## src/rtl/lsu_pkg.sv

```systemverilog
// ---------------------------------------------------------------------------
// lsu_pkg: shared FSM state type and Funct3 access-size encodings for the LSU.
// Revision 1.0
// ---------------------------------------------------------------------------
`default_nettype none

package lsu_pkg;

  typedef enum logic [1:0] {
    IDLE = 2'd0,
    REQ  = 2'd1,
    WAIT = 2'd2,
    DONE = 2'd3
  } lsu_state_e;

  localparam logic [2:0] LB  = 3'b000;
  localparam logic [2:0] LH  = 3'b001;
  localparam logic [2:0] LW  = 3'b010;
  localparam logic [2:0] LBU = 3'b100;
  localparam logic [2:0] LHU = 3'b101;
  localparam logic [2:0] SB  = 3'b000;
  localparam logic [2:0] SH  = 3'b001;
  localparam logic [2:0] SW  = 3'b010;

endpackage

`default_nettype wire

```

## src/rtl/lsu_align.sv

```systemverilog
// ---------------------------------------------------------------------------
// lsu_align: byte-lane enables, store replication, load extraction/extension
// and misalignment detection. Purely combinational. Revision 1.0
// ---------------------------------------------------------------------------
`default_nettype none

module lsu_align
  import lsu_pkg::*;
(
  input  logic [2:0]  funct3,
  input  logic [1:0]  addr_lo,
  input  logic        is_store,
  input  logic [31:0] store_data,
  input  logic [31:0] load_word,
  output logic [3:0]  byte_en,
  output logic [31:0] store_word,
  output logic [31:0] load_data,
  output logic        misalign
);

  logic [7:0]  sel_byte;
  logic [15:0] sel_half;

  always_comb begin
    sel_byte = load_word[7:0];
    case (addr_lo)
      2'd1:    sel_byte = load_word[15:8];
      2'd2:    sel_byte = load_word[23:16];
      2'd3:    sel_byte = load_word[31:24];
      default: sel_byte = load_word[7:0];
    endcase
    sel_half = addr_lo[1] ? load_word[31:16] : load_word[15:0];
  end

  always_comb begin
    load_data = load_word;
    case (funct3)
      LB:      load_data = {{24{sel_byte[7]}}, sel_byte};
      LH:      load_data = {{16{sel_half[15]}}, sel_half};
      LBU:     load_data = {24'b0, sel_byte};
      LHU:     load_data = {16'b0, sel_half};
      default: load_data = load_word;
    endcase
  end

  // Stores only know byte/half/word; the unsigned encodings are illegal there.
  always_comb begin
    misalign = 1'b1;
    case (funct3)
      LB:      misalign = 1'b0;
      LH:      misalign = addr_lo[0];
      LW:      misalign = |addr_lo;
      LBU:     misalign = is_store;
      LHU:     misalign = is_store | addr_lo[0];
      default: misalign = 1'b1;
    endcase
  end

  always_comb begin
    byte_en    = 4'b0000;
    store_word = store_data;
    case (funct3)
      SB: begin
        byte_en    = 4'b0001 << addr_lo;
        store_word = {4{store_data[7:0]}};
      end
      SH: begin
        byte_en    = 4'b0011 << addr_lo;
        store_word = {2{store_data[15:0]}};
      end
      SW:      byte_en = 4'b1111;
      LBU:     byte_en = 4'b0001 << addr_lo;
      LHU:     byte_en = 4'b0011 << addr_lo;
      default: byte_en = 4'b0000;
    endcase
  end

endmodule

`default_nettype wire

```

## src/rtl/load_store_unit.sv

```systemverilog
// ---------------------------------------------------------------------------
// load_store_unit: M-stage bus master FSM issuing one load/store per
// instruction, stalling the pipeline until the bus completes. Revision 1.0
// ---------------------------------------------------------------------------
`default_nettype none

module load_store_unit
  import lsu_pkg::*;
#(
  parameter int DATA_WIDTH = 32
) (
  input  logic                  clk,
  input  logic                  rst_n,
  input  logic [1:0]            ResultSrcM,
  input  logic                  MemWriteM,
  input  logic [2:0]            Funct3M,
  input  logic [DATA_WIDTH-1:0] ALUResultM,
  input  logic [DATA_WIDTH-1:0] WriteDataM,
  output logic [DATA_WIDTH-1:0] ReadDataM,
  output logic                  StallM,
  output logic                  MisalignM,
  output logic                  bus_req,
  output logic                  bus_we,
  output logic [DATA_WIDTH-1:0] bus_addr,
  output logic [3:0]            bus_be,
  output logic [DATA_WIDTH-1:0] bus_wdata,
  input  logic                  bus_gnt,
  input  logic                  bus_rvalid,
  input  logic [DATA_WIDTH-1:0] bus_rdata
);

  lsu_state_e            state;
  lsu_state_e            state_next;
  logic                  is_store;
  logic                  valid;
  logic                  misalign;
  logic                  issue;
  logic [DATA_WIDTH-1:0] load_data;

  // A store wins when both load and store are flagged.
  assign is_store = MemWriteM;
  assign valid    = (ResultSrcM == 2'b01) | MemWriteM;
  assign issue    = valid & ~misalign;

  assign bus_addr = {ALUResultM[DATA_WIDTH-1:2], 2'b00};
  assign bus_we   = is_store;

  lsu_align u_align (
    .funct3     (Funct3M),
    .addr_lo    (ALUResultM[1:0]),
    .is_store   (is_store),
    .store_data (WriteDataM),
    .load_word  (bus_rdata),
    .byte_en    (bus_be),
    .store_word (bus_wdata),
    .load_data  (load_data),
    .misalign   (misalign)
  );

  always_ff @(posedge clk or negedge rst_n) begin
    if (!rst_n) begin
      state <= IDLE;
    end else begin
      state <= state_next;
    end
  end

  always_ff @(posedge clk or negedge rst_n) begin
    if (!rst_n) begin
      ReadDataM <= '0;
    end else if (state == WAIT && bus_rvalid) begin
      ReadDataM <= load_data;
    end
  end

  always_comb begin
    state_next = state;
    case (state)
      IDLE: begin
        if (issue) begin
          if (bus_gnt) state_next = is_store ? DONE : WAIT;
          else         state_next = REQ;
        end
      end
      // A same-cycle rvalid in REQ belongs to nobody; only the grant counts.
      REQ: begin
        if (bus_gnt) state_next = is_store ? DONE : WAIT;
      end
      WAIT: begin
        if (bus_rvalid) state_next = DONE;
      end
      DONE:    state_next = IDLE;
      default: state_next = IDLE;
    endcase
  end

  always_comb begin
    bus_req   = 1'b0;
    StallM    = 1'b0;
    MisalignM = 1'b0;
    if (rst_n) begin
      case (state)
        IDLE: begin
          bus_req   = issue;
          StallM    = issue;
          MisalignM = valid & misalign;
        end
        REQ: begin
          bus_req = 1'b1;
          StallM  = 1'b1;
        end
        WAIT:    StallM = 1'b1;
        default: StallM = 1'b0;
      endcase
    end
  end

endmodule

`default_nettype wire

```

## config.mk

```make
export PLATFORM = ihp-sg13g2
export DESIGN_NAME = load_store_unit
export DESIGN_NICKNAME = d
export VERILOG_FILES = /design/src/rtl/lsu_pkg.sv /design/src/rtl/lsu_align.sv /design/src/rtl/load_store_unit.sv
export SDC_FILE = /design/constraint.sdc
export NUM_CORES = 1
export LEC_CHECK = 0
export ABC_AREA = 1
export ABC_CLOCK_PERIOD_IN_PS = 1200
export BUFFER_PORTS_ARGS = -buffer_cell sg13g2_buf_4
export CAP_MARGIN = 20
export CORE_MARGIN = 20
export CORE_UTILIZATION = 44
export CTS_CLUSTER_SIZE = 8
export DETAILED_ROUTE_END_ITERATION = 10
export GPL_ROUTABILITY_DRIVEN = 0
export HOLD_SLACK_MARGIN = 0.08
export PLACE_DENSITY = 0.83
export SYNTH_ARGS = -nofsm -noshare
export SYNTH_HDL_FRONTEND = slang
export SYNTH_SLANG_ARGS = --single-unit
```

## constraint.sdc

```tcl
create_clock -name clk -period 1.2 [get_ports clk]
set_clock_uncertainty 0.1 [all_clocks]
set_input_delay 0 -clock clk [delete_from_list [all_inputs] [get_ports clk]]
set_output_delay 0 -clock clk [all_outputs]
set_load 0.01 [all_outputs]
```

==> impl_metrics.tcl, run 1 <==
set metrics [dict create \
    outcome "complete, no violations" \
    syn-instance-count 389 \
    p_leak_nw 218 \
    clock.fmax_ghz 0.843 \
    finish.utilization_pct 81.2 \
    die-area_sq_um 20500 \
    worstMarginPinSlew_ns 0.269 \
    ys_seq_area_share_pct 35.6 \
    htree_levels 3 \
    max-slew-margin-rel_pct 89.3 \
    cts.sinks 34 \
    ys_seq_elements 34 \
    place_area_sq_um 6630 \
    ys_types 23 \
    synth_area_sq_um 4680 \
    clockBufferDepth 2 \
    nets 720 \
    finalMaxSlewViolations 0 \
    drtAntennaViolNets 0 \
    yosys_warnings 1 \
    finalHoldViolations 0 \
    die_w_microns 143 \
    drv_fanout 0 \
    crit_buf_inv 3 \
    antenna_found_initial 0 \
    initial_core_util_pct 46.3 \
    min_path_type "primary input to register" \
    grt-ovfl-total 0 \
    power_density_nw_per_um2 662 \
    path_clk_slew_ns 0.04 \
    drt-vias-per-instance 5.69 \
    yosysMostFrequentCell "o21ai_1" \
    critPathCaptureType "register" \
    chipHeight_microns 143 \
    synth_ff_type "dfrbpq_1" \
    r2r.worst_path.cells 8 \
    cts_tree "done" \
    path_max_fanout 8 \
    drtIter0Drc 332 \
    crit_end "ReadDataM[2]" \
    r2r_start "state[1]" \
    combPwrFrac_pct 43.2 \
    grt_start_max_net_pins 9 \
    grt_use_total_pct 12.0 \
    cts_buffers 9 \
    finalCritPeriodShare_pct 98.8 \
    crit_type "register to register" \
    area_growth_pct 75.4 \
    p_sw_mw 1.56 \
    first_pass_iters 5 \
    synth_top_area_cell "dfrbpq_1" \
    clkPwrFrac_pct 10.5 \
    synth_top_area_share_pct 35.6 \
    seq_power_share_pct 46.3 \
    cts.root.buffer_cell "buf_4" \
    switching_share_pct 28.8 \
    fin_crit_ns 1.19 \
    cpMaxStageDelayCell "dfrbpq_1" \
    ir_drop_mv 7.73 \
    post-route-drc-count 0 \
    syn_area_per_cell_sq_um 12.0 \
    wl_per_cell_microns 29.6 \
    grt_pass1_vias 3395 \
    cp_num_cells 8 \
    cp.required_ns 1.18 \
    power.total_mw 5.42 \
    io_pins 210 \
    internal_power_mw 3.86 \
    layout-drive-gt1-share_pct 32.4 \
    fin_area_sq_um 8200 \
    cp-start-kind "register" \
    grt_pass1_wl_microns 25800 \
    cp.arrival_ns 1.17 \
    drv_cap 0 \
    rr_endpoint "ReadDataM[2]" \
    n_tap_cell 0 \
    vias 3515 \
    diodes 0 \
    setup_viol 0 \
    synth_area_leaders "dfrbpq_1, o21ai_1, buf_1" \
    ys_top_cells_by_count "o21ai_1, inv_1, buf_1" \
    crit_start "state[1]" \
    drt_wl_total_microns 18300 \
    dpl.hpwl_microns 12800 \
    cp_cell_sequence "inv_1 -> nor2_2 -> nand2_2 -> buf_2 -> buf_2 -> a21oi_1 -> nand3_1 -> o21ai_1" \
    r2r_slack_ns 0.01 \
    crit_family "buffers and inverters" \
    clk_latency_ns 0.22 \
    fp.coreArea_sq_um 10100 \
    slowest_delay_ns 0.20 \
    rows 26 \
    fillerInstances 368 \
    crit_top_cell "buf_2" \
    portBuffers 147 \
]
-- tightest hold or removal path: stages --
cell and delay (ns):
buf_4 0.06, o21ai_1 0.10, nand3_1 0.07, nand2_1 0.07
nand3_1 0.05, nand2_1 0.04
-- cells in the final DEF (no fill, tap or decap), types with 16 or more instances in the layout --
master         instances
buf_4                155
dlygate4sd3_1         80
inv_1                 56
o21ai_1               53
nor2_1                40
dfrbpq_1              34
buf_1                 34
nand2_1               30
a21oi_1               24
nor2_2                17
nand3_1               17
a22oi_1               16
-- per-layer routing --
metal	GRT usage [%]	share of wire [%]	routed length, microns
Metal2	34.2	56	10300
Metal5	0.0894	0.38	69
Metal4	0.208	6.6	1200
Metal3	15.7	37	6730
-- cells by family (layout without fill, tap and decap cells) --
logic type             after synthesis  in the layout  synth area share (%)
AND/OR/NAND/NOR                    141            141                  26.0
buffers and inverters              112            340                  16.5
AO/OA/AOI/OAI                       93             93                  18.7
flip-flops                          34             34                  35.6
multiplexers                         8              8                  3.10
other                                1              2                 0.155
-- power by group through the flow --
stage / clock [mW] / sequential [mW] / combinational, mW
after floorplan: 0 / 2.56 / 0.857
after global placement: 0 / 2.50 / 2.04
after detailed placement: 0 / 2.51 / 2.09
after CTS: 0.575 / 2.50 / 2.28
after global routing: 0.626 / 2.55 / 2.54
final: 0.572 / 2.51 / 2.34
-- worst min-delay path by stage --
stage,end,slack (ns),startpoint,cells past startpoint
5_1_grt,ReadDataM[7],0.12,Funct3M[1],5
3_5_place_dp,bus_addr[11],-0.1,ALUResultM[11],0
2_1_floorplan,bus_addr[10],-0.03,ALUResultM[10],1
4_1_cts,ReadDataM[15],-0.004,bus_rdata[15],5
6_report,state[0],0.10,ResultSrcM[1],6
3_3_place_gp,bus_addr[11],-0.1,ALUResultM[11],0
-- flip-flops by register name (all words and copies together), names as in the netlist --
signal / flops
ReadDataM: 32
state: 2
-- final cells by class --
| type | count | area [sq um] | area share (%) |
|---|---|---|---|
| Clock inverter | 6 | 32.7 | 0.398 |
| Clock buffer | 9 | 131 | 1.59 |
| Tie cell | 2 | 14.5 | 0.177 |
| Sequential cell | 34 | 1670 | 20.3 |
| Inverter | 54 | 301 | 3.67 |
| Timing Repair Buffer | 271 | 3810 | 46.4 |
| Multi-Input combinational cell | 242 | 2250 | 27.4 |
-- repair_timing --
| action | in CTS | in global routing |
|---|---|---|
| setup endpoints to repair | 0 | 30 |
| resized for setup | 0 | 11 |
| hold endpoints to repair | 83 | 2 |
| hold buffers | 79 | 3 |
| setup buffers | 0 | 7 |
-- metrics by stage --
stage,hold slack (ns),TNS (ns),setup slack (ns),cells
final,0.105,0,0.0140,618
after CTS,-0.00441,0,0.0129,609
after detailed placement,-0.100,0,0.0675,515
after global placement,-0.100,0,0.0792,515
after global routing,0.118,-0.0960,-0.0406,618
after floorplan,-0.0331,0,0.162,390
Note: power is estimated with default switching activity, not from simulation.
==> run 2: changes to the inputs <==
- REMOVE_ABC_BUFFERS: default -> 1
==> run 2 against run 1 <==
The flow now finishes with violations (setup timing). Non-clock buffer count rose by 2. Routed wire length up 29%. Utilization increased by 0.88 points. Combinational power is 7% higher. Setup slack got worse by 0.034 ns. Hold slack got worse by 0.051 ns. Die area unchanged. Cell area is 1.1% higher. Sequential share of layout area is 0.22 points lower. Largest power group unchanged. Highest routed layer unchanged.
==> impl_metrics.tcl, run 2 (synthesis gave the netlist of run 1 again) <==
set metrics [dict create \
    busiest_layer "Metal2" \
    antenna_found_initial 1 \
    area_growth_pct 77.3 \
    min_path_type "primary input to register" \
    io_pins 210 \
    fin_area_sq_um 8290 \
    power_density_nw_per_um2 675 \
    path_max_fanout 3 \
    final_cell_mix "buf_4, dlygate4sd3_1, inv_1" \
    crit_type "primary input to primary output" \
    cts.root.buffer_cell "buf_4" \
    critPathCaptureType "primary output" \
    setup_slack_ns -0.0201 \
    die_w_microns 143 \
    first_pass_iters 5 \
    drtIter0Drc 404 \
    portBuffers 147 \
    grt_pass1_wl_microns 32300 \
    grt-ovfl-total 0 \
    fp.coreArea_sq_um 10100 \
    drtAntennaViolNets 0 \
    post-route-drc-count 0 \
    grt_use_total_pct 15.4 \
    final_common_cell "buf_4" \
    largest_reg_flops 32 \
    power.total_mw 5.60 \
    drt_wl_total_microns 23700 \
    setup_viol 2 \
    largest_register "ReadDataM" \
    drt-vias-per-instance 6.37 \
    finish.utilization_pct 82.1 \
    vias 3958 \
    use_metal2_pct 37.4 \
    cp.arrival_ns 1.12 \
    cp.required_ns 1.10 \
    p_leak_nw 216 \
    cts_buffers 9 \
    outcome "finished with violations" \
    cp-start-kind "primary input" \
    dr_wl_metal3_microns 9630 \
    die-area_sq_um 20500 \
    chipHeight_microns 143 \
    finalMaxSlewViolations 0 \
    nets 722 \
    ir_drop_mv 8.41 \
    metal4_usage_pct 4.65 \
    layout-drive-gt1-share_pct 33.5 \
    tns_ns -0.0351 \
    clockBufferDepth 2 \
    rows 26 \
    worstMarginPinSlew_ns 0.227 \
    grtUsagemetal3_pct 21.8 \
    largestRegisters "ReadDataM (32), state (2)" \
    wl_per_cell_microns 38.1 \
    grt_start_max_net_pins 9 \
    drv_fanout 0 \
    clk_latency_ns 0.23 \
    path_clk_slew_ns 0.04 \
    dr_wl_metal4_microns 3410 \
    max-slew-margin-rel_pct 90.9 \
    fin_crit_ns 1.22 \
    finalHoldViolations 0 \
    finalCritPeriodShare_pct 102 \
    htree_levels 3 \
    clock.fmax_ghz 0.820 \
    drv_cap 0 \
    dpl.hpwl_microns 13100 \
    violations "setup timing" \
    cts_tree "done" \
    wl_metal2_microns 10600 \
    n_tap_cell 0 \
    cts.sinks 34 \
    place_area_sq_um 6690 \
    grt_pass1_vias 3818 \
    initial_core_util_pct 46.3 \
]
## run 2: changes by cell type in the layout (fill, tap and decap cells not counted), moves of 2 or more
cell | before | now
a21oi_2 | 0 | 2
buf_1 | 34 | 32
buf_8 | 2 | 5
a21oi_1 | 24 | 22
## run 2: layer usage
metal,part of all wire [%],up-vias
Metal1,-,1695
Metal2,45,1882
Metal3,41,364
Metal4,14,17
Metal5,0.23,-
## run 2: timing repair
item,CTS,global route
hold buffers,82,1
hold endpoints to repair,84,2
resized for setup,0,15
setup endpoints to repair,0,39
setup buffers,0,7
## run 2: layout make-up
cell class / instances / area [sq um]
repair buffers: 273 / 3870
fillers: 355 / 1810
inverters: 54 / 299
clock inverters: 6 / 32.7
multi-input cells: 242 / 2270
flip-flops and latches: 34 / 1670
clock buffers: 9 / 131
diodes: 1 / 5.44
tie cells: 2 / 14.5
## run 2: report_power, final
part           switching [mW]  total, mW  internal [mW]
Clock                   0.286      0.575          0.290
Combinational            1.17       2.51           1.34
Sequential              0.227       2.51           2.29
## run 2: path summary, 6_finish.rpt
| kind | start | to | slack [ns] | cells past startpoint |
|---|---|---|---|---|
| setup / recovery | ResultSrcM[1] | StallM | -0.02 | 6 |
| hold / removal | ALUResultM[1] | ReadDataM[7] | 0.05 | 5 |
| setup reg to reg | state[1] | state[1] | 0.03 | 6 |
| hold reg to reg | ReadDataM[1] | ReadDataM[1] | 0.20 | 2 |
| max in group asynchronous | rst_n | ReadDataM[18] | 0.34 | 4 |
| min in group asynchronous | rst_n | ReadDataM[1] | 0.28 | 2 |
## run 2: worst max-delay path: stages
cell,delay [ns]
dlygate4sd3_1,0.37
buf_4,0.08
o21ai_1,0.20
nand3_1,0.25
a21oi_2,0.13
buf_8,0.10
## run 2: per-stage QoR
step                      instances  setup WS [ns]  hold WS (ns)
after floorplan                 332         -0.424        -0.100
after global placement          517          0.101       -0.0999
after detailed placement        517         0.0417       -0.0999
after CTS                       614         0.0280       -0.0157
after global routing            621        -0.0189        0.0656
final                           621        -0.0201        0.0543
==> run 3: changes to the inputs <==
- SYNTH_HIERARCHICAL: default -> 1
==> run 3 against run 2 <==
The run still ends with setup timing unresolved. Largest power group unchanged. Critical endpoint is now ReadDataM[2]. Routed wire length shrank 13%. Critical path depth grew 1. Clock power is essentially flat. Setup slack is essentially flat. Via count shrank 13%. First-iteration DRC count shrank 13%. Cell area shrank 1.8%.
==> impl_metrics.tcl, run 3 <==
set metrics [dict create \
    outcome "finished with violations" \
    violations "setup timing" \
    chipHeight_microns 143 \
    place_area_sq_um 6560 \
    finalMaxSlewViolations 0 \
    synth_area_sq_um 4680 \
    cts_tree "done" \
    crit_family "buffers and inverters" \
    synthMuxAreaShare_pct 18.3 \
    fin_area_sq_um 8140 \
    cp.required_ns 1.21 \
    drv_cap 0 \
    rsz0062_at_grt "yes" \
    stdcell_count 572 \
    p_leak_nw 225 \
    initial_core_util_pct 46.4 \
    synth_compound_area_share_pct 4.96 \
    cp_cell_sequence "dlygate4sd3_1 -> buf_4 -> mux2_1 -> nor2_2 -> nor3_1 -> dlygate4sd3_1 -> mux2_1" \
    finish.utilization_pct 80.6 \
    max-slew-margin-rel_pct 84.5 \
    clockBufferDepth 2 \
    layout-drive-gt1-share_pct 32.3 \
    fp.coreArea_sq_um 10100 \
    path_max_fanout 2 \
    setup_viol 3 \
    area_growth_pct 73.8 \
    die-area_sq_um 20500 \
    synth_top_area_cell "dfrbpq_1" \
    cts.root.buffer_cell "buf_4" \
    final_cell_mix "buf_4, dlygate4sd3_1, nand2_1" \
    io_pins 210 \
    nets 674 \
    cts_buffers 9 \
    ys_seq_elements 34 \
    finalHoldViolations 0 \
    power.total_mw 5.23 \
    final_common_cell "buf_4" \
    largest_reg_flops 32 \
    first_pass_iters 5 \
    placed_cells 470 \
    grt_use_total_pct 13.6 \
    internal_power_mw 3.88 \
    r2r_start "state[1]" \
    wl_per_cell_microns 36.2 \
    synth_area_leaders "dfrbpq_1, mux2_1, nand2_1" \
    grt_start_max_net_pins 9 \
    cts.sinks 34 \
    grt_pass1_wl_microns 28500 \
    synth_ff_type "dfrbpq_1" \
    crit_type "primary input to register" \
    synthSimpleGateAreaFrac_pct 27.1 \
    drv_fanout 0 \
    place_ws_ns 0.0333 \
    synth_xor_area_share_pct 0 \
    setup_slack_ns -0.0204 \
    grt_pass1_vias 3391 \
    ys_types 22 \
    n_tap_cell 0 \
    switching_share_pct 25.9 \
    vias 3453 \
    drtIter0Drc 350 \
    grt-ovfl-total 0 \
    drtAntennaViolNets 0 \
    rows 26 \
    finalCritPeriodShare_pct 102 \
    syn-instance-count 345 \
    rr_endpoint "ReadDataM[5]" \
    ys_seq_area_share_pct 35.6 \
    seq_power_share_pct 47.7 \
    hold_path_depth 8 \
    largest_register "ReadDataM" \
    p_sw_mw 1.35 \
    drt_wl_total_microns 20700 \
    cp.arrival_ns 1.23 \
    clk_latency_ns 0.23 \
    cpMaxStageDelayCell "dlygate4sd3_1" \
    synth_comb_area_leader "simple AND/OR/NAND/NOR gates" \
    ir_drop_mv 13.8 \
    r2r_slack_ns 0.07 \
    min_to "state[0]" \
    yosysMostFrequentCell "nand2_1" \
    post-route-drc-count 0 \
    clock.fmax_ghz 0.819 \
    holdCritStartpoint "ResultSrcM[1]" \
    cp-start-kind "primary input" \
    synth_top_area_share_pct 35.6 \
    dpl.hpwl_microns 13500 \
    htree_levels 3 \
    critPathCaptureType "register" \
    path_clk_slew_ns 0.04 \
    combPwrFrac_pct 41.3 \
    yosys_warnings 4 \
    syn_area_per_cell_sq_um 13.6 \
    diodes 0 \
    largestRegisters "ReadDataM (32), state (2)" \
    portBuffers 147 \
    antenna_found_initial 0 \
    crit_buf_inv 3 \
    fin_crit_ns 1.22 \
    r2r.worst_path.cells 5 \
    power_density_nw_per_um2 642 \
    clkPwrFrac_pct 11.0 \
    slowest_delay_ns 0.40 \
    ys_top_cells_by_count "nand2_1, buf_1, mux2_1" \
    tns_ns -0.0228 \
    min_path_type "primary input to register" \
    drt-vias-per-instance 6.04 \
    whs_ns 0.112 \
    worstMarginPinSlew_ns 0.388 \
    die_w_microns 143 \
]
-- run 3: cell types whose count changed in the layout (fill, tap and decap cells not counted), moves of 13 or more --
| cell | before | now |
|---|---|---|
| mux2_1 | 8 | 44 |
| nand3_1 | 17 | 33 |
| a21oi_1 | 22 | 6 |
| a22oi_1 | 16 | 3 |
| nor2_1 | 39 | 17 |
| inv_1 | 57 | 28 |
| o21ai_1 | 53 | 15 |
| nand2_1 | 29 | 76 |
-- run 3: layer usage --
| layer | vias to the layer above | GRT usage [%] | wire length [microns] |
|---|---|---|---|
| Metal1 | 1574 | - | - |
| Metal2 | 1626 | 38.2 | 11300 |
| Metal3 | 249 | 17.2 | 7320 |
| Metal4 | 4 | 1.75 | 2060 |
| Metal5 | - | 0 | 18 |
-- run 3: power by group through the flow --
stage                     Sequential [mW]  Combinational (mW)  Clock, mW
after floorplan                      2.53               0.724          0
after global placement               2.50                1.86          0
after detailed placement             2.50                1.89          0
after CTS                            2.49                2.14      0.586
after global routing                 2.53                2.31      0.632
final                                2.49                2.16      0.575
-- run 3: how the worst max path moves through the flow --
stage                        from            end  slack [ns]  cells past startpoint
floorplan              Funct3M[2]  ReadDataM[10]       -0.02                      6
global placement         state[1]  ReadDataM[27]        0.11                      5
detailed placement  ALUResultM[1]   ReadDataM[9]        0.03                     10
CTS                 bus_rdata[12]   ReadDataM[4]       0.003                      7
global route        ALUResultM[0]   ReadDataM[2]       -0.04                      8
finish              bus_rdata[26]   ReadDataM[2]       -0.02                      7
-- run 3: tightest hold or removal path: stages --
cell,delay [ns]
buf_4,0.06
inv_1,0.03
nand2_1,0.04
nand2_1,0.08
nand2_1,0.05
nand2_1,0.06
nand3_1,0.04
nand2_1,0.04
-- run 3: kinds of logic (layout without fill, tap and decap cells) --
family | Yosys count | count (layout)
other cells | 1 | 2
simple gates | 157 | 157
buf+inv | 81 | 307
compound gates | 25 | 25
mux | 47 | 47
flops | 34 | 34
-- run 3: cell type report --
cell class / instances / area [sq um]
clock buffer: 9 / 131
clock inverter: 6 / 32.7
fill: 357 / 1960
inverter: 26 / 152
multi-input combinational: 229 / 2390
sequential: 34 / 1670
tie: 2 / 14.5
timing repair buffer: 266 / 3760
-- run 3: what timing repair did --
item,4_1_cts,5_1_grt
setup endpoints to repair,0,20
hold buffers,82,0
setup buffers,0,6
endpoints found under the hold margin,81,0
resized for setup,0,14
